File: src/rtl/uart_pkg.sv
// Shared UART types and constants: receiver FSM states, oversampling points, baud divider helper.
package uart_pkg;

  typedef enum logic [2:0] {IDLE, START, DATA, STOP, BREAK} rx_state_e;

  localparam int         OS_RATE    = 16;
  localparam logic [3:0] SAMPLE_MID = 4'd7;
  localparam logic [3:0] SAMPLE_END = 4'd15;

  // Rounded CLK_HZ / (OS_RATE * BAUD).
  function automatic int calc_div(input int clk_hz, input int baud);
    return (clk_hz + (OS_RATE * baud) / 2) / (OS_RATE * baud);
  endfunction

endpackage

File: src/rtl/sync_fifo.sv
// Registered FIFO: push visible at the head one cycle later; push while full is dropped unless a pop
// happens in the same cycle. Consumer backpressure is simply pop held low.
module sync_fifo #(
  parameter int WIDTH = 8,
  parameter int DEPTH = 8
) (
  input  logic                       CLK,
  input  logic                       RST_N,
  input  logic                       push,
  input  logic [WIDTH-1:0]           push_dat,
  input  logic                       pop,
  output logic [WIDTH-1:0]           pop_dat,
  output logic                       full,
  output logic                       empty,
  output logic [$clog2(DEPTH):0]     count
);

  localparam int AW = $clog2(DEPTH);
  localparam int CW = AW + 1;

  if (DEPTH < 2 || (DEPTH & (DEPTH - 1)) != 0) begin : g_depth_chk
    $error("sync_fifo: DEPTH must be a power of two and at least 2");
  end

  logic [WIDTH-1:0] mem [DEPTH];
  logic [AW-1:0]    wr_ptr;
  logic [AW-1:0]    rd_ptr;
  logic [CW-1:0]    cnt;
  logic             do_push;
  logic             do_pop;

  assign empty   = (cnt == '0);
  assign full    = (cnt == CW'(DEPTH));
  assign count   = cnt;
  assign do_pop  = pop && !empty;
  assign do_push = push && (!full || do_pop);
  assign pop_dat = empty ? '0 : mem[rd_ptr];

  always_ff @(posedge CLK or negedge RST_N) begin
    if (!RST_N) begin
      wr_ptr <= '0;
      rd_ptr <= '0;
      cnt    <= '0;
    end else begin
      if (do_push) wr_ptr <= wr_ptr + 1'b1;
      if (do_pop)  rd_ptr <= rd_ptr + 1'b1;
      if (do_push && !do_pop)      cnt <= cnt + 1'b1;
      else if (do_pop && !do_push) cnt <= cnt - 1'b1;
    end
  end

  always_ff @(posedge CLK) begin
    if (do_push) mem[wr_ptr] <= push_dat;
  end

endmodule

File: src/rtl/uart_rx_frontend.sv
// 8N1 receiver with 16x oversampling: byte at out_data one cycle after the stop-bit sample.
// out_ready low holds the FIFO head; a full FIFO drops new bytes and raises sticky overrun.
module uart_rx_frontend
  import uart_pkg::*;
#(
  parameter int CLK_HZ     = 50_000_000,
  parameter int BAUD       = 115_200,
  parameter int FIFO_DEPTH = 8
) (
  input  logic       CLK,
  input  logic       RST_N,
  input  logic       rx,
  output logic [7:0] out_data,
  output logic       out_valid,
  input  logic       out_ready,
  output logic       frame_err,
  output logic       overrun,
  input  logic       err_clear
);

  localparam int DIV = calc_div(CLK_HZ, BAUD);
  localparam int TW  = (DIV > 1) ? $clog2(DIV) : 1;
  localparam int CW  = $clog2(FIFO_DEPTH) + 1;

  if (DIV < 1) begin : g_div_chk
    $error("uart_rx_frontend: CLK_HZ/(16*BAUD) rounds below 1");
  end

  logic          rx_meta, rx_s;
  logic [TW-1:0] tick_cnt;
  logic          tick;
  rx_state_e     state;
  logic [3:0]    os;
  logic [2:0]    bc;
  logic [7:0]    shift;
  logic          stop_sample, push, frame_set, overrun_set, pop_fire;
  logic          fifo_full, fifo_empty;
  logic [CW-1:0] fifo_count;

  always_ff @(posedge CLK or negedge RST_N) begin
    if (!RST_N) begin
      rx_meta <= 1'b1;
      rx_s    <= 1'b1;
    end else begin
      rx_meta <= rx;
      rx_s    <= rx_meta;
    end
  end

  assign tick = (tick_cnt == TW'(DIV - 1));

  always_ff @(posedge CLK or negedge RST_N) begin
    if (!RST_N) tick_cnt <= '0;
    else        tick_cnt <= tick ? '0 : tick_cnt + 1'b1;
  end

  always_ff @(posedge CLK or negedge RST_N) begin
    if (!RST_N) begin
      state <= IDLE;
      os    <= '0;
      bc    <= '0;
      shift <= '0;
    end else begin
      case (state)
        IDLE: if (!rx_s) begin
          state <= START;
          os    <= '0;
        end
        // Mid-bit check rejects short low glitches as false starts.
        START: if (tick) begin
          if (os == SAMPLE_MID) begin
            if (rx_s) state <= IDLE;
            else begin
              state <= DATA;
              os    <= '0;
              bc    <= '0;
            end
          end else os <= os + 1'b1;
        end
        DATA: if (tick) begin
          if (os == SAMPLE_END) begin
            shift[bc] <= rx_s;
            os        <= '0;
            if (bc == 3'd7) state <= STOP;
            else            bc    <= bc + 1'b1;
          end else os <= os + 1'b1;
        end
        STOP: if (tick) begin
          if (os == SAMPLE_END) begin
            os    <= '0;
            state <= rx_s ? IDLE : BREAK;
          end else os <= os + 1'b1;
        end
        BREAK: if (rx_s) state <= IDLE;
        default: state <= IDLE;
      endcase
    end
  end

  assign stop_sample = tick && (state == STOP) && (os == SAMPLE_END);
  assign push        = stop_sample && rx_s;
  assign frame_set   = stop_sample && !rx_s;
  assign pop_fire    = out_valid && out_ready;
  assign overrun_set = push && fifo_full && !pop_fire;
  assign out_valid   = !fifo_empty;

  sync_fifo #(.WIDTH(8), .DEPTH(FIFO_DEPTH)) u_fifo (
    .CLK      (CLK),
    .RST_N    (RST_N),
    .push     (push),
    .push_dat (shift),
    .pop      (out_ready),
    .pop_dat  (out_data),
    .full     (fifo_full),
    .empty    (fifo_empty),
    .count    (fifo_count)
  );

  // Set beats clear when both land in the same cycle.
  always_ff @(posedge CLK or negedge RST_N) begin
    if (!RST_N) begin
      frame_err <= 1'b0;
      overrun   <= 1'b0;
    end else begin
      frame_err <= frame_set   | (frame_err & ~err_clear);
      overrun   <= overrun_set | (overrun & ~err_clear);
    end
  end

  a_count_range: assert property (@(posedge CLK) disable iff (!RST_N) fifo_count <= CW'(FIFO_DEPTH));

endmodule

File: config.mk
export PLATFORM = asap7
export DESIGN_NAME = uart_rx_frontend
export DESIGN_NICKNAME = d
export VERILOG_FILES = /design/src/rtl/uart_pkg.sv /design/src/rtl/sync_fifo.sv /design/src/rtl/uart_rx_frontend.sv
export SDC_FILE = /design/constraint.sdc
export NUM_CORES = 1
export LEC_CHECK = 0
export BUFFER_PORTS_ARGS = -buffer_cell BUFx2_ASAP7_75t_R
export CORE_ASPECT_RATIO = 1.4
export CORE_MARGIN = 2
export CORE_UTILIZATION = 40
export CORNER = BC
export CTS_CLUSTER_SIZE = 40
export DETAILED_ROUTE_END_ITERATION = 12
export MAX_ROUTING_LAYER = M5
export PLACE_DENSITY = 0.55
export SYNTH_ARGS = -nofsm -noshare
export SYNTH_HDL_FRONTEND = slang
export SYNTH_SLANG_ARGS = --single-unit
File: constraint.sdc
# times in ps, capacitances in fF
create_clock -name CLK -period 580 [get_ports CLK]
set_clock_uncertainty 5 [all_clocks]
set_input_delay 29 -clock CLK [delete_from_list [all_inputs] [get_ports CLK]]
set_output_delay 29 -clock CLK [all_outputs]
set_load 10 [all_outputs]
# == After elaboration in Yosys (flattened, before gate mapping) ==
# Memories as Yosys holds them, arrays and structs flattened.
# Cells that the tools add are included.
# word_totals
mem_bits_rw,64
out_inout_bits,11
elab_cells,109
mem_count,1
ff_bits,37
input_bits,5
# mem_list
name,words,width,read_ports,rd_ports_with_merged_regs,wr,line,text
u_fifo.mem,8,8,1,0,1,sync_fifo.sv:25,logic [WIDTH-1:0] mem [DEPTH];
# classes
n_mux,34
n_reduce_logical,27
n_addsub,7
bitwise,5
magnitude_cmp,2
n_eq_ne,21
# ops
op,count
2-to-1 mux 3 bit,16
2-to-1 mux 4 bit,7
!= test 2 bit (second input constant),11
case mux 3 bit (5 select lines),1
case mux 4 bit (3 select lines),1
logical AND 1 bit,11
adder 3 x 1 -> 3 bit (second input constant),3
AND reduction 9 bit,1
adder 4 x 1 -> 4 bit (second input constant),2
bitwise mux 8 bit,1
equality test 4 bit (second input constant),2
2-to-1 mux 8 bit,1
AND reduction 7 bit,1
equality test 3 x 2 -> 1 bit (second input constant),2
equality test 3 bit (second input constant),2
case mux 3 bit (2 select lines),1
AND reduction 3 bit,2
adder 5 x 1 -> 5 bit (second input constant),1
equality test 5 bit (second input constant),1
zero test 1 bit,5
2-to-1 mux 5 bit,1
equality test 4 x 3 -> 1 bit (second input constant),1
zero test 4 bit,1
< comparator 3 x 4 -> 1 bit (second input constant),1
other kinds (15),20

# == Longest topological paths before layout ==
# Gate-level depths: netlist of the first run.
# depth
depth_word,9
depth_mapped,9
ltp_nobuf,6

# == Modules after synthesis ==
# Synthesis of the first run repeated with hierarchy kept, for this count alone.
# hier_totals
hier_cells,627
hier_area_um2,79.228
# by_module_without_submodules
mod,cells_per_inst,seq_area_each_um2,area_per_inst_um2,n_inst
sync_fifo,443,22.453,54.937,1
uart_rx_frontend,184,10.235,24.290,1

# == Worst setup path before layout of the first run ==
# No wires, ideal clock.
# synth_timing
path_type,reg2reg
from,register os[0]
to,memory u_fifo.mem[5][0]
path_stages_with_launch,8
setup_time_ps,14.8
synth_period_minus_slack_ps,246.1
arrival_time_ps,226.4
path_slack_ps,333.9
path_buffers,1
required_time_ps,560.2
cell_sequence,DFFASRHQNx1 -> BUFx6f -> OR3x1 -> OR5x1 -> OR4x1 -> OR4x2 -> AND2x2 -> AOI21x1
# synth_between
elab_chain_len,6
# synth_rtl
item,line,text
from (decl),uart_rx_frontend.sv:33,logic [3:0] os;
from (signal assigned),uart_rx_frontend.sv:78,end else os <= os + 1'b1;
from (signal assigned),uart_rx_frontend.sv:86,end else os <= os + 1'b1;
from (signal assigned),uart_rx_frontend.sv:92,end else os <= os + 1'b1;
equality test 4 bit,uart_rx_frontend.sv:100,assign stop_sample = tick && (state == STOP) && (os == SAMPLE_END);
logical AND 1 bit,uart_rx_frontend.sv:100,
logical AND 1 bit,uart_rx_frontend.sv:101,assign push = stop_sample && rx_s;
logical AND 1 bit,sync_fifo.sv:36,assign do_push = push && (!full || do_pop);
2-to-1 mux 1 bit,sync_fifo.sv:53,if (do_push) mem[wr_ptr] <= push_dat;
2-to-1 mux 1 bit (not written as such),sync_fifo.sv:53,
to (decl),sync_fifo.sv:25,
# Every way passes these cells.

# == Final worst setup path of the first run ==
# layout_timing
from,register u_fifo.rd_ptr[0]
to,output out_data[0]
# layout_between
elab_chain_len,2
# layout_rtl
item,line,text
from (decl),sync_fifo.sv:27,logic [AW-1:0] rd_ptr;
from (signal assigned),sync_fifo.sv:46,if (do_pop) rd_ptr <= rd_ptr + 1'b1;
memory (8 x 8 bit),--,
2-to-1 mux 8 bit,sync_fifo.sv:37,assign pop_dat = empty ? '0 : mem[rd_ptr];
to (decl),uart_rx_frontend.sv:13,"output logic [7:0] out_data,"
# Every way passes these cells.

==> results of run 1 <==
==> sequential cells by signal (all words and copies together) (netlist names) <==
name / cells
bc: 3
frame_err: 1
os: 4
overrun: 1
rx_meta: 1
rx_s: 1
shift: 8
state: 3
tick_cnt: 5
u_fifo.count: 4
u_fifo.mem: 64
u_fifo.rd_ptr: 3
u_fifo.wr_ptr: 3
==> final timing paths <==
check                                 start               end  cells past startpoint
hold / removal                           rx           rx_meta                      4
hold reg to reg                     rx_meta              rx_s                      1
setup reg to reg                      os[0]  u_fifo.mem[5][6]                      6
min in group asynchronous             RST_N       tick_cnt[2]                      3
max in group asynchronous             RST_N           rx_meta                      3
setup / recovery           u_fifo.rd_ptr[0]       out_data[0]                      5
==> report_power, final <==
group          internal, mW  total [mW]  leakage [nW]  switching, mW
Clock                0.0931       0.198          2.15          0.105
Combinational         0.129       0.276          36.9          0.146
Sequential            0.245       0.295          12.7         0.0498
==> routing by layer <==
layer	part of all wire (%)	wire length, um	vias up
M7	0	0	-
M6	0	0	0
M5	1.7	25	0
M4	4.4	65	19
M3	55	811	110
M2	39	585	2753
M1	-	-	1963
==> synth_stat cells <==
master / instances
XNOR2x2: 9
OR4x1: 7
AOI221x1: 1
NOR2x1: 12
OAI22x1: 3
DFFHQNx1: 64
AND5x1: 4
OR5x1: 3
AND2x2: 61
BUFx6f: 2
AOI21x1: 57
TIEHIx1: 1
AO32x1: 4
AND5x2: 1
AND3x1: 16
XOR2x2: 1
AO21x1: 8
DFFASRHQNx1: 37
OA211x2: 33
OA21x2: 25
OR4x2: 2
OR2x2: 4
AND4x1: 9
OR3x1: 40
NOR3x1: 1
NAND2x1: 63
BUFx3: 6
OAI21x1: 9
BUFx2: 38
INVx1: 59
AO22x1: 2
==> kinds of logic (layout without fill, tap and decap cells) <==
group	count (synthesis)	in the layout	share of synthesized area [%]
other	1	37	0.0568
flip-flops	101	101	42.5
buffers and inverters	105	99	8.01
AO/OA/AOI/OAI	142	142	21.0
XOR/XNOR	10	10	2.08
AND/OR/NAND/NOR	223	223	26.4
==> cell usage in the layout, fill, tap and decap left out, types with 2 or more instances in the layout <==
master and instances:
OR4x2 2, AO21x1 8, OA21x2 25, TIEHIx1 37
AO32x1 4, BUFx24 2, DFFASRHQNx1 37, NOR2x1 12
INVx1 59, AO22x1 2, OA211x2 33, AND4x1 9
OR4x1 7, AND2x2 61, OR5x1 3, AND3x1 16
CKINVDCx6p67 2, XNOR2x2 9, BUFx4 9, OAI21x1 9
OAI22x1 3, AND5x1 4, NAND2x1 63, DFFHQNx1 64
OR2x2 4, OR3x1 40, BUFx2 24, AOI21x1 57
==> timing repair <==
action                                  in CTS  in global routing
hold buffers                                 8                  1
endpoints found under the setup margin       0                  0
hold endpoints to repair                    39                  3
==> critical path, stage by stage, from the launching register on <==
cell and delay (ps):
DFFASRHQNx1 140, INVx1 49, OA211x2 47, OR3x1 21, AND3x1 13, BUFx2 25
==> area by class of cell <==
type | instances | area [um^2]
Multi-Input combinational cell | 375 | 38.1
Timing Repair Buffer | 24 | 1.75
Tie cell | 37 | 1.62
Inverter | 59 | 2.58
Sequential cell | 101 | 32.7
Fill cell | 973 | 106
Clock buffer | 11 | 1.79
Clock inverter | 5 | 1.24
Tap cell | 120 | 3.50
==> flow_metrics.py, run 1 <==
metrics = {
    "clock_network": {
        "cts-buffers-inserted": 9,
        "cts.clk_slew.worst_paths_ps": 24,
        "cts_tree": "done",
        "root_buffer": "BUFx4",
        "cts.sinks": 101,
        "cts_max_level": 3,
        "clk_path_buf_depth": 2,
        "ctsResizeCount": 0,
        "cts_setup_buffers": 0,
        "clk_latency_ps": 52,
    },
    "sta": {
        "hold_slack_ps": 5.12,
        "setup_viol": 0,
        "hold_violations": 0,
        "tightest_slew_ps": 247,
        "drv_slew": 0,
        "slew_headroom_pct": 22.8,
        "min_period_ps": 395,
        "rsz0062_at_grt": "false",
        "tns_ps": 0,
        "clock.fmax_mhz": 2530,
        "layout_setup_ws_ps": 185,
        "fin_crit_sh_pct": 68.1,
    },
    "setup_path": {
        "r2r_slack_ps": 296,
        "end_kind": "primary output",
        "cp.arrival_ps": 361,
        "cp-start-kind": "flop",
        "required_ps": 546,
        "critical_path.max_fanout": 43,
        "critPathKind": "reg -> out",
    },
    "synthesis": {
        "yosysTopAreaCell": "DFFHQNx1",
        "yosysUniqueCellTypes": 31,
        "synth_top_area_share_pct": 24.3,
        "syn_inst": 582,
        "yosysSeqAreaShare_pct": 42.5,
        "avgSynthCellArea_um2": 0.132,
        "synth_seq_cells": 101,
        "syn-cell-area_um2": 77.0,
        "synth.area.top_cells": "DFFHQNx1 24%, DFFASRHQNx1 18%, AOI21x1 8.6%, NAND2x1 7.2%, AND2x2 6.9%",
        "synth_warnings": 1,
    },
    "grt": {
        "grt_max_degree": 44,
        "top_usage_layer": "M3",
        "grt_use_m2_pct": 12.1,
        "m3_usage_pct": 12.8,
        "gr-total-overflow": 0,
        "grt_pass1_vias": 4560,
        "grt_use_total_pct": 7.52,
        "grt_pass1_wl_mm": 2.35,
        "gr-usage-m4_pct": 1.43,
    },
    "place": {
        "placed_area_um2": 79.5,
        "portBuffers": 15,
        "dpl.cell_count": 707,
        "place.gp.congestion": 0.590,
        "dp_hpwl_mm": 1.12,
        "pre_cts_slack_ps": 253,
    },
    "routing": {
        "drt_pass1_iterations": 2,
        "post_drt_wl_per_cell_um": 2.03,
        "vias": 4845,
        "vias_per_cell": 6.62,
        "ant_nets": 0,
        "wirelength_mm": 1.49,
        "drc": 0,
        "drtIter0Drc": 143,
    },
    "floorplanning": {
        "die_x_um": 15.7,
        "start_util_pct": 40.7,
        "rows": 60,
        "io_pins": 16,
        "dieArea_um2": 321,
        "die_h_um": 20.4,
        "core_um2": 189,
    },
    "hold_path": {
        "hold_path_class": "in -> reg",
    },
    "layout": {
        "final-instance-count-excl-fill": 732,
        "drive_above_1_share_pct": 28.8,
        "antenna_cells": 0,
        "num-nets-final": 612,
        "final_util_pct": 44.0,
        "area_growth_syn_to_layout_pct": 8.15,
        "final_area_um2": 83.2,
    },
    "flow_run": {
        "max-cap-violations": 0,
    },
    "power": {
        "power_mw": 0.768,
        "leakagePower_nw": 51.7,
        "peakVddDrop_uv": 2970,
        "power_density_nw_per_um2": 9230,
    },
    "status": {
        "status": "finished, final reports clean",
    },
}
Note: power is estimated with default switching activity, not from simulation.
==> run 2: changes to the inputs <==
- PLACE_DENSITY: 0.55 -> 0.57
- clock period: 580 -> 330 ps (I/O delays scaled with it)
==> run 2 against run 1 <==
Compared with the run above: sequential share of layout area increased by 0.14 points; first-iteration DRC count decreased by 30%; critical path type unchanged; core utilization decreased by 0.15 points; count of clock-buffer cells in the layout unchanged; combinational power increased by 96%; global-route usage decreased by 0.078 points; via count increased by 2.0%; register-to-register slack got worse by 240 ps; total power increased by 65%; critical path depth unchanged; sequential power increased by 60%; routed wire length decreased by 2.8%.
==> flow_metrics.py, run 2 (synthesis results as in run 1) <==
metrics = {
    "power": {
        "p_comb_share_pct": 42.8,
        "peakVddDrop_uv": 5330,
        "power_density_nw_per_um2": 15300,
        "seqPwrFrac_pct": 37.2,
        "p_int_mw": 0.747,
        "sw_frac_of_total_pct": 41.0,
        "leakagePower_nw": 51.5,
        "p_clk_share_pct": 20.0,
        "switching_power_mw": 0.519,
    },
    "setup_path": {
        "critPathKind": "reg -> out",
        "cp-start-kind": "flop",
        "critical_path.max_fanout": 14,
        "r2r-end": "u_fifo.mem[5][4]",
        "reg2reg_from": "os[0]",
        "end_kind": "primary output",
        "crit_chain": "INVx1 > OA211x2 > OR3x1 > AND3x1 > BUFx2",
        "required_ps": 309,
        "slowest_stage": "DFFASRHQNx1",
        "slowest_delay_ps": 76,
        "r2r_slack_ps": 53,
        "crit_start": "u_fifo.rd_ptr[0]",
        "crit_end": "out_data[1]",
        "cp.arrival_ps": 271,
        "reg2reg_depth": 6,
    },
    "grt": {
        "grt_pass1_vias": 4621,
        "grt_use_total_pct": 7.44,
        "gr-total-overflow": 0,
        "grt_max_degree": 36,
        "grt_pass1_wl_mm": 2.37,
    },
    "sta": {
        "layout_setup_ws_ps": 37.5,
        "fin_crit_sh_pct": 88.6,
        "drv_slew": 0,
        "slew_headroom_pct": 62.8,
        "tightest_slew_ps": 119,
        "hold_violations": 0,
        "setup_viol": 0,
        "rsz0062_at_grt": "false",
        "min_period_ps": 293,
        "tns_ps": 0,
        "clock.fmax_mhz": 3420,
    },
    "status": {
        "status": "finished, final reports clean",
    },
    "routing": {
        "wirelength_mm": 1.45,
        "drt_pass1_iterations": 3,
        "drtIter0Drc": 100,
        "drc": 0,
        "vias": 4942,
        "ant_nets": 0,
        "post_drt_wl_per_cell_um": 1.95,
        "vias_per_cell": 6.65,
    },
    "floorplanning": {
        "die_h_um": 20.4,
        "io_pins": 16,
        "core_um2": 189,
        "rows": 60,
        "start_util_pct": 40.7,
        "dieArea_um2": 321,
        "die_x_um": 15.7,
    },
    "place": {
        "place.gp.congestion": 0.596,
        "portBuffers": 15,
        "dp_hpwl_mm": 1.06,
        "pre_cts_slack_ps": 53.5,
    },
    "layout": {
        "reg_top3": "u_fifo.mem (64), shift (8), tick_cnt (5)",
        "final_util_pct": 43.9,
        "filler_cell_count": 956,
        "antenna_cells": 0,
        "largest-register": "u_fifo.mem",
        "layout_commonest_cell": "DFFHQNx1",
        "largest_register_ffs": 64,
        "num-nets-final": 623,
        "final_cell_mix": "64 x DFFHQNx1, 63 x NAND2x1, 61 x AND2x2",
        "drive_above_1_share_pct": 30.0,
        "area_growth_syn_to_layout_pct": 7.77,
    },
    "flow_run": {
        "max-cap-violations": 0,
    },
    "clock_network": {
        "cts.sinks": 101,
        "cts_tree": "done",
        "ctsResizeCount": 0,
        "cts.clk_slew.worst_paths_ps": 23,
        "root_buffer": "BUFx4",
        "clk_latency_ps": 51,
        "cts_max_level": 3,
        "cts_setup_buffers": 0,
        "clk_path_buf_depth": 2,
        "cts-buffers-inserted": 9,
    },
    "hold_path": {
        "min_path_cells": 5,
        "hold_path_class": "in -> reg",
    },
}
-- run 2: repair_timing --
item	in CTS	in global routing
setup endpoints to repair	0	0
hold buffers	16	0
endpoints found under the hold margin	39	0
-- run 2: cell type report --
type                            count  area, um^2  share of cell area [%]
Clock buffer                       11        1.11                    1.34
Clock inverter                      5       0.656                   0.791
Inverter                           59        2.58                    3.11
Multi-Input combinational cell    375        38.1                    45.9
Sequential cell                   101        32.7                    39.4
Tap cell                          120        3.50                    4.22
Tie cell                           37        1.62                    1.95
Timing Repair Buffer               35        2.73                    3.29
-- run 2: how the worst min path moves through the flow --
| stage | end | startpoint |
|---|---|---|
| 2_1_floorplan | rx_meta | RST_N |
| 3_3_place_gp | rx_meta | rx |
| 3_5_place_dp | rx_meta | rx |
| 4_1_cts | rx_meta | rx |
| 5_1_grt | rx_meta | rx |
| 6_report | rx_meta | rx |
-- run 2: worst max-delay path, delay by kind of cell, from the launching register on --
family,cells,cell delay [ps]
flops,1,76
simple gates,2,38
compound gates,1,40
buf+inv,2,62
-- run 2: power groups by stage --
stage / combinational (mW) / sequential, mW / clock, mW
after floorplan: 0.496 / 0.453 / 0
after global placement: 0.539 / 0.488 / 0
after CTS: 0.545 / 0.472 / 0.257
after global routing: 0.562 / 0.474 / 0.269
final: 0.542 / 0.472 / 0.253
after detailed placement: 0.541 / 0.488 / 0
-- run 2: through the flow --
step	instance area, um^2	cells	hold WS (ps)	power, mW
2_1_floorplan	78.5	618	-14.3	0.949
3_3_place_gp	80.0	711	12.8	1.03
3_5_place_dp	80.0	711	12.7	1.03
4_1_cts	82.9	743	2.78	1.27
5_1_grt	82.9	743	4.19	1.31
6_report	82.9	743	5.23	1.27
-- run 2: per-layer routing --
metal,track usage (%),up-vias,wire length [um]
M1,-,1985,-
M2,12.4,2788,581
M3,12.5,153,777
M4,1.20,16,69
M5,1.33,0,18
M6,-,0,0
M7,-,-,0
==> run 3: changes to the inputs <==
- PLACE_DENSITY: 0.57 -> 0.71
==> run 3 against run 2 <==
Compared with the run above: critical path depth is the same; via count decreased by 1.2%; register-to-register slack barely moved; hold slack worse by 3.6 ps; non-clock buffer count stayed put; flip-flop and latch count did not move; total power rose by 1.4%; routed wire length is 6.0% lower; die area stayed put; critical path type unchanged; largest power group unchanged.
==> flow_metrics.py, run 3 (synthesis results as in run 1) <==
metrics = {
    "status": {
        "status": "finished, final reports clean",
    },
    "clock_network": {
        "cts-buffers-inserted": 9,
        "cts_tree": "done",
        "cts.sinks": 101,
        "cts_max_level": 3,
        "cts.clk_slew.worst_paths_ps": 22,
        "clk_path_buf_depth": 2,
        "root_buffer": "BUFx4",
        "clk_latency_ps": 50,
    },
    "floorplanning": {
        "die_h_um": 20.4,
        "io_pins": 16,
        "dieArea_um2": 321,
        "die_x_um": 15.7,
        "core_um2": 189,
        "start_util_pct": 40.7,
        "rows": 60,
    },
    "setup_path": {
        "crit_chain": "INVx1 > OA211x2 > OR3x1 > AND3x1 > BUFx2",
        "cp-start-kind": "flop",
        "critical_path.max_fanout": 16,
        "worst-path-buf-inv": 2,
        "slowest_delay_ps": 81,
        "critPathKind": "reg -> out",
        "slowest_stage": "DFFASRHQNx1",
        "crit_start": "u_fifo.rd_ptr[0]",
        "r2r_slack_ps": 53,
        "r2r-end": "u_fifo.mem[7][3]",
        "reg2reg_depth": 6,
        "cp.arrival_ps": 278,
        "cp_top_family": "flip-flops",
        "cp.depth": 5,
        "end_kind": "primary output",
        "reg2reg_from": "os[0]",
        "required_ps": 309,
        "crit_end": "out_data[3]",
    },
    "sta": {
        "setup_viol": 0,
        "min_period_ps": 300,
        "rsz0062_at_grt": "false",
        "fin_crit_sh_pct": 90.8,
        "drv_slew": 0,
        "hold_violations": 0,
        "tns_ps": 0,
        "clock.fmax_mhz": 3340,
        "layout_setup_ws_ps": 30.3,
        "tightest_slew_ps": 119,
        "slew_headroom_pct": 62.9,
    },
    "power": {
        "leakagePower_nw": 51.7,
        "peakVddDrop_uv": 4770,
        "power_density_nw_per_um2": 15500,
    },
    "routing": {
        "vias_per_cell": 6.57,
        "wirelength_mm": 1.36,
        "post_drt_wl_per_cell_um": 1.83,
        "drt_pass1_iterations": 4,
        "vias": 4884,
        "drc": 0,
        "ant_nets": 0,
        "drtIter0Drc": 99,
    },
    "layout": {
        "largest-register": "u_fifo.mem",
        "drive_above_1_share_pct": 30.0,
        "largest_register_ffs": 64,
        "final_cell_mix": "64 x DFFHQNx1, 63 x NAND2x1, 61 x AND2x2",
        "antenna_cells": 0,
        "area_growth_syn_to_layout_pct": 7.71,
        "filler_cell_count": 909,
        "num-nets-final": 623,
        "reg_top3": "u_fifo.mem (64), shift (8), tick_cnt (5)",
        "layout_commonest_cell": "DFFHQNx1",
        "final-instance-count-excl-fill": 743,
    },
    "place": {
        "place.gp.congestion": 0.574,
        "pre_cts_slack_ps": 58.2,
        "dpl.cell_count": 711,
        "dp_hpwl_mm": 1.01,
        "portBuffers": 15,
    },
    "grt": {
        "grt_pass1_wl_mm": 2.20,
        "grt_use_total_pct": 6.88,
        "grt_max_degree": 36,
        "gr-total-overflow": 0,
        "grt_pass1_vias": 4496,
    },
    "hold_path": {
        "hold_path_class": "in -> reg",
    },
    "flow_run": {
        "max-cap-violations": 0,
    },
}
-- run 3: cell types whose count changed in the layout (fill, tap and decap cells not counted), sizes merged --
cell     before  now
CKINVDC       1    0
BUF          46   47
-- run 3: per-stage QoR --
step / power [mW] / hold slack [ps] / area (um^2) / utilization [%]
after detailed placement: 1.02 / 12.8 / 79.9 / 42.3
after global routing: 1.32 / 0.943 / 82.9 / 43.9
final: 1.28 / 1.59 / 82.9 / 43.9
after global placement: 1.02 / 12.7 / 79.9 / 42.3
after CTS: 1.29 / 0.246 / 82.9 / 43.9
after floorplan: 0.949 / -14.3 / 78.5 / -
-- run 3: worst min-delay path by stage --
stage,to,slack [ps],startpoint,cells after the start
2_1_floorplan,rx_meta,-14,RST_N,0
3_3_place_gp,rx_meta,13,rx,1
3_5_place_dp,rx_meta,13,rx,1
4_1_cts,overrun,0.2,out_ready,4
5_1_grt,overrun,0.9,out_ready,4
6_report,overrun,2,out_ready,4
-- run 3: what timing repair did --
item / 4_1_cts / 5_1_grt
hold buffers: 16 / 0
endpoints found under the hold margin: 39 / 0
resized for setup: 0 / 0
setup buffers: 0 / 0
-- run 3: worst register-to-register path, stage by stage, from the launching register on --
cell and delay, ps:
DFFASRHQNx1 66, OR3x1 33, OR5x1 49, OR4x1 39
OR4x2 43, AND2x2 22, AOI21x1 8
-- run 3: final cells by class --
class	count	area, um^2	area share, %
clock inverters	4	0.277	0.334
tie cells	37	1.62	1.95
well taps	120	3.50	4.22
multi-input cells	375	38.1	45.9
repair buffers	35	2.67	3.22
clock buffers	12	1.50	1.81
flip-flops and latches	101	32.7	39.4
inverters	59	2.58	3.11
-- run 3: routing by layer --
| metal | vias to the layer above | global-route usage, % | wire (um) |
|---|---|---|---|
| M1 | 1985 | - | - |
| M2 | 2731 | 11.2 | 528 |
| M3 | 152 | 11.6 | 727 |
| M4 | 16 | 1.27 | 85 |
| M5 | 0 | 1.36 | 19 |
| M6 | 0 | - | 0 |
| M7 | - | - | 0 |
-- run 3: power breakdown --
group          total, mW  switching, mW  internal, mW
registers          0.473         0.0424         0.430
logic              0.536          0.309         0.227
clock network      0.276          0.156         0.119
total               1.28          0.508         0.776
